==> config.mk <==
export PLATFORM = asap7
export DESIGN_NAME = dot_product_stream_flat
export DESIGN_NICKNAME = d
export VERILOG_FILES = /design/src/rtl/dot_product_stream_pkg.sv /design/src/rtl/dot_product_stream_if.sv /design/src/rtl/dot_product_stream_tree.sv /design/src/rtl/dot_product_stream.sv /design/src/flat_wrapper.sv
export SDC_FILE = /design/constraint.sdc
export NUM_CORES = 2
export LEC_CHECK = 0
export ABC_CLOCK_PERIOD_IN_PS = 1720
export BUFFER_PORTS_ARGS = -buffer_cell BUFx2_ASAP7_75t_R
export CAP_MARGIN = 5
export CORE_ASPECT_RATIO = 0.75
export CORE_MARGIN = 1.2
export CORE_UTILIZATION = 40
export CORNER = WC
export CTS_BUF_LIST = BUFx8_ASAP7_75t_R BUFx16f_ASAP7_75t_R
export CTS_CLUSTER_DIAMETER = 40
export DETAILED_ROUTE_END_ITERATION = 8
export PLACE_DENSITY = 0.56
export SYNTH_ARGS = -nofsm -noshare
export SYNTH_HDL_FRONTEND = slang
export SYNTH_HIERARCHICAL = 1
export SYNTH_MINIMUM_KEEP_SIZE = 0
export SYNTH_SLANG_ARGS = --single-unit
export TNS_END_PERCENT = 50
==> constraint.sdc <==
# times in ps, capacitances in fF
create_clock -name clk -period 1720 [get_ports clk]
set_input_delay 258 -clock clk [delete_from_list [all_inputs] [get_ports clk]]
set_output_delay 258 -clock clk [all_outputs]
set_load 0.5 [all_outputs]
==> src/rtl/dot_product_stream_pkg.sv <==
// Shared types and helpers for the streaming dot-product engine.
package dot_product_stream_pkg;

    typedef enum logic [1:0] {IDLE, ACCUM, DRAIN, HOLD} state_t;

    localparam int unsigned SAT_W = 64;

    typedef struct packed {
        logic signed [SAT_W-1:0] val;
        logic                    sat;
    } sat_res_t;

    function automatic int unsigned prod_w(input int unsigned pix_w, input int unsigned wgt_w);
        return pix_w + wgt_w + 1;
    endfunction

    function automatic int unsigned tree_depth(input int unsigned lanes);
        return $clog2(lanes);
    endfunction

    // Clip a signed value into the range of an out_w-bit two's complement number.
    function automatic sat_res_t sat_signed(input logic signed [SAT_W-1:0] val,
                                            input int unsigned out_w);
        logic signed [SAT_W-1:0] hi;
        logic signed [SAT_W-1:0] lo;
        sat_res_t                r;
        hi    = $signed((SAT_W'(1) << (out_w - 1)) - SAT_W'(1));
        lo    = ~hi;
        r.val = val;
        r.sat = 1'b0;
        if (val > hi) begin
            r.val = hi;
            r.sat = 1'b1;
        end else if (val < lo) begin
            r.val = lo;
            r.sat = 1'b1;
        end
        return r;
    endfunction

endpackage

==> src/rtl/dot_product_stream_if.sv <==
// Beat input and result output handshake bundle of the dot-product engine.
interface dot_product_stream_if #(
    parameter int unsigned LANES = 4,
    parameter int unsigned PIX_W = 10,
    parameter int unsigned WGT_W = 19,
    parameter int unsigned OUT_W = 26
);
    logic                     in_valid;
    logic                     in_ready;
    logic                     in_last;
    logic [LANES*PIX_W-1:0]   in_pixel;
    logic [LANES*WGT_W-1:0]   in_weight;
    logic [WGT_W-1:0]         in_bias;
    logic                     out_valid;
    logic                     out_ready;
    logic [OUT_W-1:0]         out_data;
    logic                     out_sat;
    logic                     out_overrun;

    modport master (
        output in_valid, in_last, in_pixel, in_weight, in_bias, out_ready,
        input  in_ready, out_valid, out_data, out_sat, out_overrun
    );

    modport slave (
        input  in_valid, in_last, in_pixel, in_weight, in_bias, out_ready,
        output in_ready, out_valid, out_data, out_sat, out_overrun
    );
endinterface

==> src/rtl/dot_product_stream_tree.sv <==
// Registered binary adder tree; one register level per tree level, tags pipelined alongside.
module dp_adder_tree #(
    parameter int unsigned LANES = 4,
    parameter int unsigned ACC_W = 40
) (
    input  logic                     clk,
    input  logic                     rst,
    input  logic                     in_valid,
    input  logic                     in_first,
    input  logic                     in_last,
    input  logic [LANES*ACC_W-1:0]   in_data,
    output logic                     out_valid,
    output logic                     out_first,
    output logic                     out_last,
    output logic signed [ACC_W-1:0]  out_sum
);
    localparam int unsigned TD    = $clog2(LANES);
    localparam int unsigned NODES = LANES - 1;

    logic signed [ACC_W-1:0] node_q [NODES];
    logic signed [ACC_W-1:0] heap   [2*LANES-1];
    logic [TD-1:0]           vld_q;
    logic [TD-1:0]           first_q;
    logic [TD-1:0]           last_q;

    // Heap view: internal nodes are registers, leaves are the lane inputs.
    always_comb begin
        heap = '{default: '0};
        for (int i = 0; i < NODES; i++) begin
            heap[i] = node_q[i];
        end
        for (int k = 0; k < LANES; k++) begin
            heap[NODES+k] = $signed(in_data[k*ACC_W +: ACC_W]);
        end
    end

    always_ff @(posedge clk) begin
        for (int i = 0; i < NODES; i++) begin
            node_q[i] <= heap[2*i+1] + heap[2*i+2];
        end
    end

    always_ff @(posedge clk) begin
        if (rst) begin
            vld_q   <= '0;
            first_q <= '0;
            last_q  <= '0;
        end else begin
            vld_q[0]   <= in_valid;
            first_q[0] <= in_first;
            last_q[0]  <= in_last;
            for (int i = 1; i < TD; i++) begin
                vld_q[i]   <= vld_q[i-1];
                first_q[i] <= first_q[i-1];
                last_q[i]  <= last_q[i-1];
            end
        end
    end

    assign out_valid = vld_q[TD-1];
    assign out_first = first_q[TD-1];
    assign out_last  = last_q[TD-1];
    assign out_sum   = node_q[0];

endmodule

==> src/rtl/dot_product_stream.sv <==
// Streaming fixed-point dot product: multiply, tree-reduce, accumulate over beats,
// add bias and saturate; one vector in flight, result held until consumed.
module dot_product_stream
    import dot_product_stream_pkg::*;
#(
    parameter int unsigned LANES      = 4,
    parameter int unsigned PIX_W      = 10,
    parameter int unsigned WGT_W      = 19,
    parameter int unsigned ACC_W      = 40,
    parameter int unsigned OUT_W      = 26,
    parameter int unsigned FRAC_SHIFT = 0,
    parameter int unsigned MAX_BEATS  = 256
) (
    input  logic                 clk,
    input  logic                 GlobalReset,
    dot_product_stream_if.slave  bus
);
    localparam int unsigned PROD_W = prod_w(PIX_W, WGT_W);
    localparam int unsigned SUM_W  = ACC_W + 1;
    // One spare count above MAX_BEATS so the overrun value always fits.
    localparam int unsigned CNT_W  = $clog2(MAX_BEATS + 2);
    localparam logic [CNT_W-1:0] CNT_LIM = CNT_W'(MAX_BEATS);
    localparam logic [CNT_W-1:0] CNT_SAT = CNT_W'(MAX_BEATS + 1);

    state_t                   state;
    logic [CNT_W-1:0]         beat_cnt;
    logic signed [WGT_W-1:0]  bias_q;
    logic                     accept;

    logic signed [PROD_W-1:0] prod [LANES];
    logic [LANES*ACC_W-1:0]   prod_ext;

    logic [LANES*ACC_W-1:0]   p1_data;
    logic                     p1_v, p1_first, p1_last;

    logic                     tree_v, tree_first, tree_last;
    logic signed [ACC_W-1:0]  tree_sum;

    logic signed [ACC_W-1:0]  acc;
    logic                     acc_v, acc_last;

    logic signed [SUM_W-1:0]  final_sum;
    sat_res_t                 sat_res;
    logic                     fin_v, fin_sat;
    logic [OUT_W-1:0]         fin_data;

    assign accept = bus.in_valid && bus.in_ready;

    // Signed weight times zero-extended pixel, scaled, widened to the accumulator.
    always_comb begin
        prod     = '{default: '0};
        prod_ext = '0;
        for (int k = 0; k < LANES; k++) begin
            prod[k] = PROD_W'($signed(bus.in_weight[k*WGT_W +: WGT_W]))
                    * PROD_W'($signed({1'b0, bus.in_pixel[k*PIX_W +: PIX_W]}));
            prod_ext[k*ACC_W +: ACC_W] = ACC_W'(prod[k] >>> FRAC_SHIFT);
        end
    end

    always_ff @(posedge clk) begin
        if (GlobalReset) begin
            p1_v     <= 1'b0;
            p1_first <= 1'b0;
            p1_last  <= 1'b0;
        end else begin
            p1_v <= accept;
            if (accept) begin
                p1_data  <= prod_ext;
                p1_first <= (state == IDLE);
                p1_last  <= bus.in_last;
            end
        end
    end

    dp_adder_tree #(
        .LANES (LANES),
        .ACC_W (ACC_W)
    ) u_tree (
        .clk       (clk),
        .rst       (GlobalReset),
        .in_valid  (p1_v),
        .in_first  (p1_first),
        .in_last   (p1_last),
        .in_data   (p1_data),
        .out_valid (tree_v),
        .out_first (tree_first),
        .out_last  (tree_last),
        .out_sum   (tree_sum)
    );

    // First beat of a vector loads the accumulator instead of adding.
    always_ff @(posedge clk) begin
        if (GlobalReset) begin
            acc      <= '0;
            acc_v    <= 1'b0;
            acc_last <= 1'b0;
        end else begin
            acc_v    <= tree_v;
            acc_last <= tree_last;
            if (tree_v) begin
                acc <= tree_first ? tree_sum : acc + tree_sum;
            end
        end
    end

    always_comb begin
        final_sum = SUM_W'(acc) + SUM_W'(bias_q);
        sat_res   = sat_signed(SAT_W'(final_sum), OUT_W);
    end

    always_ff @(posedge clk) begin
        if (GlobalReset) begin
            fin_v    <= 1'b0;
            fin_data <= '0;
            fin_sat  <= 1'b0;
        end else begin
            fin_v <= acc_v && acc_last;
            if (acc_v && acc_last) begin
                fin_data <= OUT_W'(sat_res.val);
                fin_sat  <= sat_res.sat;
            end
        end
    end

    // Control FSM: owns the handshake outputs, beat counter and bias capture.
    always_ff @(posedge clk) begin
        if (GlobalReset) begin
            state           <= IDLE;
            bus.in_ready    <= 1'b1;
            bus.out_valid   <= 1'b0;
            bus.out_data    <= '0;
            bus.out_sat     <= 1'b0;
            bus.out_overrun <= 1'b0;
            beat_cnt        <= '0;
            bias_q          <= '0;
        end else begin
            case (state)
                IDLE: begin
                    if (accept) begin
                        bias_q   <= $signed(bus.in_bias);
                        beat_cnt <= CNT_W'(1);
                        if (bus.in_last) begin
                            state        <= DRAIN;
                            bus.in_ready <= 1'b0;
                        end else begin
                            state <= ACCUM;
                        end
                    end
                end
                ACCUM: begin
                    if (accept) begin
                        if (beat_cnt != CNT_SAT) begin
                            beat_cnt <= beat_cnt + CNT_W'(1);
                        end
                        if (bus.in_last) begin
                            state        <= DRAIN;
                            bus.in_ready <= 1'b0;
                        end
                    end
                end
                DRAIN: begin
                    if (fin_v) begin
                        state           <= HOLD;
                        bus.out_valid   <= 1'b1;
                        bus.out_data    <= fin_data;
                        bus.out_sat     <= fin_sat;
                        bus.out_overrun <= (beat_cnt > CNT_LIM);
                    end
                end
                HOLD: begin
                    if (bus.out_ready) begin
                        state           <= IDLE;
                        bus.out_valid   <= 1'b0;
                        bus.out_sat     <= 1'b0;
                        bus.out_overrun <= 1'b0;
                        bus.in_ready    <= 1'b1;
                        beat_cnt        <= '0;
                    end
                end
                default: state <= IDLE;
            endcase
        end
    end

endmodule

==> src/flat_wrapper.sv <==
// flat-port wrapper written by rule: the top's interface ports become plain ports
module dot_product_stream_flat import dot_product_stream_pkg::*;
#(
    parameter int unsigned LANES      = 4,
    parameter int unsigned PIX_W      = 10,
    parameter int unsigned WGT_W      = 19,
    parameter int unsigned ACC_W      = 40,
    parameter int unsigned OUT_W      = 26,
    parameter int unsigned FRAC_SHIFT = 0,
    parameter int unsigned MAX_BEATS  = 256
)
  (clk, GlobalReset, bus_in_valid, bus_in_last, bus_in_pixel, bus_in_weight, bus_in_bias, bus_out_ready, bus_in_ready, bus_out_valid, bus_out_data, bus_out_sat, bus_out_overrun);
  dot_product_stream_if #(.LANES(LANES), .PIX_W(PIX_W), .WGT_W(WGT_W), .OUT_W(OUT_W)) bus_i ();
  input  logic clk;
  input  logic GlobalReset;
  input wire logic [$bits(bus_i.in_valid)-1:0] bus_in_valid;
  input wire logic [$bits(bus_i.in_last)-1:0] bus_in_last;
  input wire logic [$bits(bus_i.in_pixel)-1:0] bus_in_pixel;
  input wire logic [$bits(bus_i.in_weight)-1:0] bus_in_weight;
  input wire logic [$bits(bus_i.in_bias)-1:0] bus_in_bias;
  input wire logic [$bits(bus_i.out_ready)-1:0] bus_out_ready;
  output wire logic [$bits(bus_i.in_ready)-1:0] bus_in_ready;
  output wire logic [$bits(bus_i.out_valid)-1:0] bus_out_valid;
  output wire logic [$bits(bus_i.out_data)-1:0] bus_out_data;
  output wire logic [$bits(bus_i.out_sat)-1:0] bus_out_sat;
  output wire logic [$bits(bus_i.out_overrun)-1:0] bus_out_overrun;
  assign bus_i.in_valid = bus_in_valid;
  assign bus_i.in_last = bus_in_last;
  assign bus_i.in_pixel = bus_in_pixel;
  assign bus_i.in_weight = bus_in_weight;
  assign bus_i.in_bias = bus_in_bias;
  assign bus_i.out_ready = bus_out_ready;
  assign bus_in_ready = bus_i.in_ready;
  assign bus_out_valid = bus_i.out_valid;
  assign bus_out_data = bus_i.out_data;
  assign bus_out_sat = bus_i.out_sat;
  assign bus_out_overrun = bus_i.out_overrun;
  dot_product_stream #(.LANES(LANES), .PIX_W(PIX_W), .WGT_W(WGT_W), .ACC_W(ACC_W), .OUT_W(OUT_W), .FRAC_SHIFT(FRAC_SHIFT), .MAX_BEATS(MAX_BEATS)) u_core (.clk(clk), .GlobalReset(GlobalReset), .bus(bus_i));
endmodule
; ---- Yosys cells after proc, flatten, opt, wreduce, memory -nomap -nowiden
; Memories as Yosys holds them, arrays and structs flattened.
; Cells that the tools add are included.
[totals]
mem_count = 1
latchBits = 0
ram_bits = 120
regBits = 289
output_inout_bits = 30
rom_bits = 0
[op_classes]
div_mod_pow = 0
bitwise_logic = 1
reduce_logical = 14
n_mux = 26
shift = 0
n_lt_le_gt_ge = 3
n_mul = 4
n_eq_ne = 12
add_sub_neg = 6
[memory_table]
columns = memory, words, word_bits, read_ports, rd_ports_with_merged_regs, wr, line
row1 = u_core.u_tree.node_q, 3, 40, 3, 0, 3, dot_product_stream_tree.sv:20  ; logic signed [ACC_W-1:0] node_q [NODES];
[ops]
columns = cell, count
row1 = adder 40 bit, 3
row2 = multiplier 19 x 11 -> 30 bit, 4
row3 = two-way mux 27 bit, 2
row4 = adder 40 x 19 -> 41 bit, 1
row5 = greater-than comparator 41 x 26 -> 1 bit (second input constant), 1
row6 = < comparator 41 x 26 -> 1 bit (second input constant), 1
row7 = adder 40 x 30 -> 40 bit, 1
row8 = two-way mux 40 bit, 1
row9 = two-way mux 9 bit, 4
row10 = case mux 9 bit (3 select lines), 1
row11 = two-way mux 2 bit, 6
row12 = inequality test 2 x 1 -> 1 bit (second input constant), 6
row13 = AND reduction 5 bit, 2
row14 = adder 9 x 1 -> 9 bit (second input constant), 1
row15 = greater-than comparator 9 bit (second input constant), 1
row16 = inequality test 9 bit (second input constant), 1
row17 = case mux 1 bit (2 select lines), 4
row18 = case mux 2 bit (4 select lines), 1
row19 = two-way mux 1 bit, 7
row20 = AND reduction 2 bit, 3
row21 = equality test 2 bit (second input constant), 2
row22 = inequality test 2 bit (second input constant), 2
row23 = AND reduction 4 bit, 1
row24 = nonzero test 2 bit, 2
row25 = other kinds (7), 8

; ---- Logic depth before layout (Yosys ltp)
[logic_depth]
ltp_word = 4
depth_mapped = 30
mapped_depth_nobuf = 29

; ---- Modules after synthesis
; Netlist, hierarchy kept.
[by_module_without_submodules]
columns = mod, area_per_inst_um2, n_inst, cells_each
row1 = dot_product_stream, 630.745, 1, 5776
row2 = dp_adder_tree, 165.468, 1, 1270

; ---- Least setup slack after synthesis
; Ideal clock, no wire load.
[synth_timing]
path_kind = in2reg
start = input port bus_in_pixel[2]
end = register u_core.p1_data[26]
path_buffers = 3
path_slack_ps = 70.6
arrival_ps = 1621.1
required_time_ps = 1691.7
stages = 30
path_cell_list = BUFx2 -> BUFx2 -> BUFx2 -> AND2x2 -> FAx1 -> INVx1 -> AND2x2 -> FAx1 -> XOR2x2 -> FAx1 -> INVx1 -> FAx1 -> INVx1 -> FAx1 -> INVx1 -> FAx1 -> MAJx2 -> OA221x2 -> OR2x2 -> AO221x1 -> AO221x1 -> OA211x2 -> AO221x1 -> OA211x2 -> MAJx2 -> MAJx2 -> OR2x2 -> OA21x2 -> XNOR2x2 -> OA21x2
[synth_between]
elab_chain_len = 1
[synth_rtl]
columns = element, line
row1 = start: declaration, flat_wrapper.sv:18  ; input wire logic [$bits(bus_i.in_pixel)-1:0] bus_in_pixel;
row2 = multiplier 19 x 11 -> 30 bit, dot_product_stream.sv:55  ; * PROD_W'($signed({1'b0, bus.in_pixel[k*PIX_W +: PIX_W]}));
row3 = end signal: assignment, dot_product_stream.sv:68  ; p1_data <= prod_ext;
row4 = end: declaration, dot_product_stream.sv:33  ; logic [LANES*ACC_W-1:0] p1_data;
; No other way between the ends.
; A chain may end at the register's enable or synchronous reset.

; ---- Worst setup path in the final report
[layout_timing]
start = input port bus_in_pixel[32]
end = register u_core.p1_data[146]
; Same word-level chain as after synthesis.

==> metrics <==
status=complete, no violations; Leakage=8710 nW; maxcap violations=0; critical path class=in2reg; largest net degree at the start of global routing=between 60 and 70; IO Pins=170; # clock sinks=379; HP Class=reg2reg; Worst-Skew Late Latency=~110 ps; Setup-failing EPs final=0; first-pass GRT wire length=25500 um; nature of the critical path endpoint=flip-flop; Die ar.=about 2200 sq um; CP Launch Type=input pin; die width=53.9 um; register area share after synthesis=0.139; share of layout cells above drive strength 1=0.413; port bufs=169; final hold vios=0; DR pass1 iterations=4; Max Fclk=638 MHz; final wirelength=15900 um; CTS tree=done; drt wl/cell=2.16 um; Antenna Cells=0; vias in the first global route=about 49000; number of synthesized register bits=379; yosys synthesis warning count=35; placed inst area=slightly below 800 sq um; leading area contributor after synthesis=FAx1; Final Util=0.408; dpl ws=39.8 ps; clk_skew=12.6 ps; Cell Area, Synth=796 sq um; Syn Area/Cell=0.113 sq um; CTS max path bufs=3; Slew headroom=0.149; ys flop type=DFFHQNx1; DP HPWL=13200 um; Critical Path RT=1803 ps; fill count=10121; maximum fanout along the worst path=18; H-Tree Depth=1; Num CTS Buffers=23; Die Y-Extent=41.0 um; Tmin final=1568 ps; PwrDens=4030 nW/um^2; Congestion Overflow GR=0; Iter 0 DRT Violations=roughly 1300; Layout area overhead=1.21%; Slew Viols, Final=0; Reg clk slew, reported paths=between 20 and 25 ps; Mapped Nets=7827; num rows=142; unrepaired setup endpoints after global routing=false; Worst-Margin Slew=between 200 and 300 ps; ANT nets after route=0; core area=1970 sq um; # hold bufs at CTS=0; post-synth top area share=0.164; DRC=0; final net count=7681; total global-route track usage=0.0858; Final Cycle Share=0.912; Crit path arrival time=about 1700 ps; multi-input logic area=592 sq um; vias per cell=7.17; Peak VDD IR=1.96 mV; Total Neg Setup Slack=0 ps; Initial Utilization=0.404; design area=806 sq um; ys async rst share=0; post_cts resized=0; vias=52622; synth unique cells=43; postcts setup bufs=0; routability cong.=0.593; synth top area cells=FAx1, DFFHQNx1, AND2x2, XNOR2x2, INVx1; Worst Slack Setup Final=152 ps; root buffer cell=BUFx16f; cells after synthesis=a little over 7000; FF+latch area=111 sq um
worst paths after layout:
check                            from                  endpoint  slack, ps  depth (start not counted)
max reg2reg             u_core/acc[6]       u_core/fin_data[16]        450                         20
min          u_core/u_tree/first_q[0]  u_core/u_tree/first_q[1]         67                          1
min reg2reg  u_core/u_tree/first_q[0]  u_core/u_tree/first_q[1]         67                          1
max                  bus_in_pixel[32]       u_core/p1_data[146]        152                         25
critical path, stage by stage:
cell	delay [ps]
BUFx2	59
AND2x2	50
FAx1	70
INVx1	32
FAx1	66
INVx1	30
FAx1	70
INVx1	33
FAx1	65
INVx1	29
FAx1	207
OA211x2	114
AO21x1	43
OR4x1	68
AOI221x1	38
NOR2x1	50
NAND3x1	41
AND4x1	55
OAI21x1	23
MAJx2	48
MAJx2	46
OR2x2	40
OA21x2	37
XNOR2x2	42
OA21x2	30
registers in the layout, summed over array words and instances, names as in the netlist, 9 cells and up:
register              cells
u_core/beat_cnt           9
u_core/u_tree/node_q    120
u_core/acc               40
u_core/bias_q            19
u_core/fin_data          26
u_core/p1_data          120
u_core/bus.out_data      26
placed cells by master, fill, tap and decap left out, drive strengths merged, types with 100 or more instances in the layout:
master | synthesis | routed
DFFHQN | 379 | 379
FA | 641 | 641
AND2 | 957 | 957
NOR2 | 100 | 100
XNOR2 | 415 | 415
AND3 | 229 | 229
BUF | 400 | 258
OA211 | 157 | 157
OR3 | 141 | 141
INV | 1441 | 1451
XOR2 | 311 | 311
MAJ | 262 | 262
OA21 | 287 | 287
OR2 | 143 | 143
NAND2 | 437 | 437
AO21 | 290 | 290
cell type report:
cell class,count,area share
Inverter,1441,0.0784
Clock inverter,12,0.00181
Sequential cell,379,0.137
Timing Repair Buffer,229,0.0210
Tap cell,428,0.0155
Multi-Input combinational cell,4826,0.735
Clock buffer,29,0.0112
cell families (layout without fill, tap and decap cells):
kind of cell             Yosys count  in the layout  share of synthesized area
adder cells (fa/ha/maj)          903            903                      0.208
XOR/XNOR                         726            726                      0.146
AO/OA/AOI/OAI                   1066           1066                      0.152
AND/OR/NAND/NOR                 2131           2131                      0.238
flip-flops                       379            379                      0.139
buffers and inverters           1841           1711                      0.117
layer usage:
layer	up-vias	wire, um	GRT usage
M1	20179	-	-
M2	30137	7630	0.245
M3	2179	6990	0.156
M4	125	1040	0.0102
M5	2	201	0.00684
M6	0	0	0
M7	-	0	0
through the flow:
stage | cells | total power, mW | hold WS [ps]
6_report | 7344 | 3.25 | 67.1
5_1_grt | 7344 | 3.41 | 68.2
4_1_cts | 7344 | 3.27 | 64.4
3_5_place_dp | 7303 | 3.10 | 67.4
3_3_place_gp | 7303 | 3.09 | 67.8
2_1_floorplan | 7046 | 2.85 | 66.6
cell usage after synthesis (13+ instances only):
cell	n
INVx1	1441
AND2x2	957
FAx1	641
NAND2x1	437
XNOR2x2	407
DFFHQNx1	379
BUFx2	375
XOR2x2	310
AO21x1	290
OA21x2	287
MAJx2	262
AND3x1	229
OA211x2	157
OR2x2	143
OR3x1	141
NOR2x1	100
OAI21x1	63
AND4x1	62
AO221x1	50
AOI21x1	42
AOI22x1	30
OAI22x1	28
OR4x1	24
AO22x1	23
OA22x2	21
AO32x1	17
BUFx6f	16
AND5x1	14
AOI211x1	13
where the power goes:
part | internal (mW) | total (mW) | switching (mW)
combinational | 1.44 | 2.66 | 1.21
sequential | 0.364 | 0.423 | 0.0588
clock | 0.0899 | 0.167 | 0.0771
Power figures use the tool's default switching activity.
